<file path="config.mk">
export PLATFORM = asap7
export DESIGN_NAME = phy_serial_rx
export DESIGN_NICKNAME = d
export VERILOG_FILES = /design/src/rtl/phy_pkg.sv /design/src/rtl/phy_rx_lock_fsm.sv /design/src/rtl/phy_serial_rx.sv
export SDC_FILE = /design/constraint.sdc
export NUM_CORES = 1
export LEC_CHECK = 0
export ABC_CLOCK_PERIOD_IN_PS = 220
export BUFFER_PORTS_ARGS = -buffer_cell BUFx2_ASAP7_75t_R
export CORE_MARGIN = 2.5
export CORE_UTILIZATION = 30
export CORNER = BC
export CTS_CLUSTER_SIZE = 30
export DETAILED_ROUTE_END_ITERATION = 6
export GPL_ROUTABILITY_DRIVEN = 1
export GPL_TIMING_DRIVEN = 0
export HOLD_SLACK_MARGIN = 6.0
export SLEW_MARGIN = 20
export SYNTH_ARGS = -nofsm -noshare
export SYNTH_HDL_FRONTEND = slang
export SYNTH_HIERARCHICAL = 1
export SYNTH_MINIMUM_KEEP_SIZE = 0
export SYNTH_SLANG_ARGS = --single-unit
</file>
<file path="constraint.sdc">
# times in ps, capacitances in fF
create_clock -name clk16 -period 220 [get_ports clk16]
set_input_delay 22 -clock clk16 [delete_from_list [all_inputs] [get_ports clk16]]
set_output_delay 22 -clock clk16 [all_outputs]
set_load 1 [all_outputs]
</file>
<file path="src/rtl/phy_pkg.sv">
// Shared PHY symbols, receiver state encoding and lock defaults.
package phy_pkg;
    localparam logic [7:0] COM_SYM        = 8'hBC;
    localparam logic [7:0] IDL_SYM        = 8'h7C;
    localparam logic [1:0] HUNT           = 2'd0;
    localparam logic [1:0] LOCKING        = 2'd1;
    localparam logic [1:0] ACTIVE         = 2'd2;
    localparam int         LOCK_COUNT_DEF = 4;

    typedef enum logic [1:0] {
        ST_HUNT    = HUNT,
        ST_LOCKING = LOCKING,
        ST_ACTIVE  = ACTIVE
    } rx_state_e;
endpackage

</file>
<file path="src/rtl/phy_rx_lock_fsm.sv">
// Byte-alignment lock FSM: hunts for COM at any bit offset, then confirms
// LOCK_COUNT consecutive COMs on byte boundaries before declaring the lane active.
import phy_pkg::*;

module phy_rx_lock_fsm #(
    parameter logic [7:0] COM        = COM_SYM,
    parameter int          LOCK_COUNT = LOCK_COUNT_DEF
) (
    input  logic       clk16,
    input  logic       reset,
    input  logic [7:0] word_i,
    input  logic       boundary_i,
    output rx_state_e  state_o,
    output logic       active_o,
    output logic       cnt_clr_o
);
    localparam logic [3:0] LOCK_N = 4'(LOCK_COUNT);

    rx_state_e  state_q;
    logic [3:0] com_cnt_q;
    logic       active_q;
    logic       is_com;
    logic [3:0] com_cnt_inc;

    assign is_com      = (word_i == COM);
    assign com_cnt_inc = com_cnt_q + 4'd1;

    always_ff @(posedge clk16) begin
        if (reset) begin
            state_q   <= ST_HUNT;
            com_cnt_q <= 4'd0;
            active_q  <= 1'b0;
        end else begin
            case (state_q)
                ST_HUNT: begin
                    if (is_com) begin
                        com_cnt_q <= 4'd1;
                        if (LOCK_N == 4'd1) begin
                            state_q  <= ST_ACTIVE;
                            active_q <= 1'b1;
                        end else begin
                            state_q <= ST_LOCKING;
                        end
                    end
                end
                ST_LOCKING: begin
                    if (boundary_i) begin
                        if (is_com) begin
                            // com_cnt never passes LOCK_N: reaching it leaves LOCKING
                            com_cnt_q <= com_cnt_inc;
                            if (com_cnt_inc == LOCK_N) begin
                                state_q  <= ST_ACTIVE;
                                active_q <= 1'b1;
                            end
                        end else begin
                            state_q   <= ST_HUNT;
                            com_cnt_q <= 4'd0;
                        end
                    end
                end
                ST_ACTIVE: ;
                default: state_q <= ST_HUNT;
            endcase
        end
    end

    // Holding bit_cnt at 0 while hunting aligns it to the matching edge.
    assign cnt_clr_o = (state_q == ST_HUNT);
    assign state_o   = state_q;
    assign active_o  = active_q;
endmodule

</file>
<file path="src/rtl/phy_serial_rx.sv">
// Single-lane serial-to-parallel receiver: shift register, bit counter and
// registered {valid, byte} output; alignment is delegated to phy_rx_lock_fsm.
import phy_pkg::*;

module phy_serial_rx #(
    parameter logic [7:0] COM        = COM_SYM,
    parameter int          LOCK_COUNT = LOCK_COUNT_DEF
) (
    input  logic       clk16,
    input  logic       reset,
    input  logic       data_in,
    output logic [8:0] data_out,
    output logic       byte_strobe,
    output logic       active
);
    // Only the 7 most recent bits are ever needed; the candidate word appends data_in.
    logic [6:0] sr_q;
    logic [2:0] bit_cnt_q;
    logic [8:0] data_out_q;
    logic       strobe_q;
    logic [7:0] word;
    logic       boundary;
    logic       cnt_clr;
    logic       emit;
    rx_state_e  state;

    assign word     = {sr_q, data_in};
    assign boundary = (bit_cnt_q == 3'd7);
    assign emit     = (state == ST_ACTIVE) && boundary;

    phy_rx_lock_fsm #(
        .COM        (COM),
        .LOCK_COUNT (LOCK_COUNT)
    ) u_lock (
        .clk16      (clk16),
        .reset      (reset),
        .word_i     (word),
        .boundary_i (boundary),
        .state_o    (state),
        .active_o   (active),
        .cnt_clr_o  (cnt_clr)
    );

    always_ff @(posedge clk16) begin
        if (reset) begin
            sr_q       <= 7'd0;
            bit_cnt_q  <= 3'd0;
            data_out_q <= 9'h000;
            strobe_q   <= 1'b0;
        end else begin
            sr_q      <= word[6:0];
            bit_cnt_q <= cnt_clr ? 3'd0 : bit_cnt_q + 3'd1;
            strobe_q  <= emit;
            if (emit)
                data_out_q <= (word == COM) ? 9'h000 : {1'b1, word};
        end
    end

    assign data_out    = data_out_q;
    assign byte_strobe = strobe_q;
endmodule

</file>
==> results.py <==
metrics = {
    "status": {
        "status": "finished clean",
    },
    "setup_path": {
        "worst-path-max-fanout": 10,
        "arrival_ps": 211,
        "required_ps": 251,
        "startpoint_type": "flip-flop",
        "rrSetupSlack_ps": 40,
        "critPathKind": "reg2reg",
        "crit_path_end_kind": "flip-flop",
    },
    "timing": {
        "rsz0062_at_grt": "no",
        "drv_slew": 0,
        "tns_ps": 0,
        "setup_viol": 0,
        "slew_headroom": 0.837,
        "max_clock_freq_mhz": 5560,
        "worst_pin_slew_ps": 52.3,
        "fin_crit_sh": 0.818,
        "final_hold_viol_count": 0,
        "finalCriticalPeriod_ps": 180,
        "clock_skew_ps": 3.69,
    },
    "synthesis": {
        "postSynthCellCount": 130,
        "synth_fa_ha_area_frac": 0,
        "post_synth_and_or_nand_nor_area_fraction": 0.275,
        "synth_nets": 133,
        "synth_seq_cells": 27,
        "synth_area_um2": 17.0,
        "syn_avg_cell_area_um2": 0.131,
        "synth_warnings": 33,
        "ys_seq_area_frac": 0.463,
        "synth_comb_area_leader": "simple AND/OR/NAND/NOR gates",
        "yosys.cell_types.count": 28,
        "synth_compound_area_frac": 0.142,
        "synth-xor-area-share": 0.00943,
    },
    "clocking": {
        "numCtsBuffers": 3,
        "postCtsSetupRepairBufs": 0,
        "clk_latency_ps": 40,
        "cts_resized": 0,
        "cts_sinks": 27,
        "clkTransAtPathRegs_ps": 38,
        "clk_path_buf_depth": 2,
        "cts_tree": "built",
        "cts_root_buffer": "BUFx2",
        "h-tree-depth": 1,
    },
    "detailed_routing": {
        "ant_nets": 0,
        "viasPerCell": 5.64,
        "wl_per_cell_um": 1.51,
        "drtIter0Drc": 21,
        "firstDrtPassIters": 2,
        "drcViolationCount": 0,
        "totalWireLength_um": 305,
        "via_count": 1139,
    },
    "power": {
        "cellLeakagePower_uw": 0.0116,
        "irDropWorstVdd_mv": 3.31,
        "power.density_nw_per_um2": 14200,
    },
    "floorplan": {
        "coreArea_um2": 54.3,
        "ios": 14,
        "fp.dieArea_um2": 157,
        "die_y_um": 12.5,
        "rows": 27,
        "initial_core_util": 0.313,
        "die_x_um": 12.5,
    },
    "global_routing": {
        "grt_pass1_vias": 1076,
        "grt_pass1_wl_um": 481,
        "grtUsageTotal": 0.0239,
        "overflow": 0,
        "grt_max_degree": 18,
    },
    "placement": {
        "post_dp_cell_area_um2": 19.5,
        "gp_congestion": 0.523,
        "portBuffers": 13,
        "hpwl_um": 233,
    },
    "flow_run": {
        "max-cap-violations": 0,
    },
    "finish": {
        "final_cell_mix": "INVx1 (32), DFFHQNx1 (27), BUFx2 (18), NOR2x1 (11), AND3x1 (10)",
        "nets": 152,
        "n_antenna_cell": 0,
        "final_common_cell": "INVx1",
        "syn_to_final_growth_pct": 17.2,
        "layout-drive-gt1-share": 0.284,
        "stdcell_area_um2": 19.9,
    },
    "worst_hold_path": {
        "hp-class": "in2reg",
    },
}
-- path summary, 6_finish.rpt --
kind | startpoint | endpoint | cells past startpoint
worst max-delay path | sr_q[2] | u_lock/com_cnt_q[1] | 6
worst max register to register | sr_q[2] | u_lock/com_cnt_q[1] | 6
worst min-delay path | reset | u_lock/active_o | 3
worst min register to register | sr_q[0] | sr_q[1] | 1
-- stage by stage --
stage                     utilization  cells  setup slack [ps]  total power [uW]  hold WS [ps]
after floorplan                     -    130              49.2               199          25.6
after global routing            0.367    202              35.0               289          7.43
after CTS                       0.367    202              40.1               284          7.17
after global placement          0.360    197              42.2               202          38.4
final                           0.367    202              40.0               283          8.77
after detailed placement        0.360    197              43.2               202          39.3
-- cells in the mapped netlist (all sizes together) --
cell    instances  area share
INV            33       0.087
DFFHQN         27        0.46
AND3           11       0.057
NOR2           11       0.057
AND4            8       0.048
AO32            6       0.041
AND2            4       0.021
AO21            4       0.021
BUF             4       0.023
OA21            3       0.018
OR3             3       0.015
OR4             3       0.020
AO221           2       0.019
OA211           2       0.014
AND5            1       0.017
AO211           1       0.014
AO22            1      0.0077
AOI22           1      0.0086
NAND3           1      0.0094
NOR3            1       0.017
OR2             1      0.0069
OR5             1      0.0069
XNOR2           1      0.0094
-- power breakdown --
group / switching, uW / internal, uW
Combinational: 6.30 / 2.98
Sequential: 0.932 / 185
Clock: 64.3 / 23.8
-- state kept, by name, indices dropped and copies added, names as in the netlist --
signal / cells
bit_cnt_q: 3
byte_strobe: 1
data_out: 9
sr_q: 7
u_lock/active_o: 1
u_lock/com_cnt_q: 4
u_lock/state_o: 2
-- layer usage --
| metal | global-route usage | wire (um) | vias up |
|---|---|---|---|
| M3 | 0.0451 | 140 | 58 |
| M5 | 0.00503 | 3 | 0 |
| M1 | - | - | 472 |
| M6 | 0 | 0 | 0 |
| M2 | 0.0466 | 124 | 604 |
| M7 | 0 | 0 | - |
| M4 | 0.0202 | 36 | 5 |
-- final cells by class --
cell class / instances / area [um2]
clock buffer: 3 / 0.219
sequential: 27 / 7.87
timing repair buffer: 14 / 1.02
fill: 265 / 34.4
multi-input combinational: 66 / 7.26
inverter: 33 / 1.49
buffer: 4 / 0.394
tap: 54 / 1.57
clock inverter: 1 / 0.117
-- worst max-delay path: stages, from the launching register on --
cell	delay (ps)
DFFHQNx1	49
INVx1	12
AND4x1	22
AND4x1	25
BUFx6f	17
AND5x2	29
AO221x2	16
-- timing repair --
item / CTS / global route
endpoints found under the setup margin: 0 / 0
endpoints found under the hold margin: 1 / 0
hold buffers: 1 / 0
-- cells by family after synthesis --
| group | count (synthesis) |
|---|---|
| and+or+nand+nor | 45 |
| buffers and inverters | 37 |
| DFF | 27 |
| AOI/OAI and AO/OA | 20 |
| xor gates and xnor gates | 1 |
No activity file was read; power rests on OpenSTA's default activity.
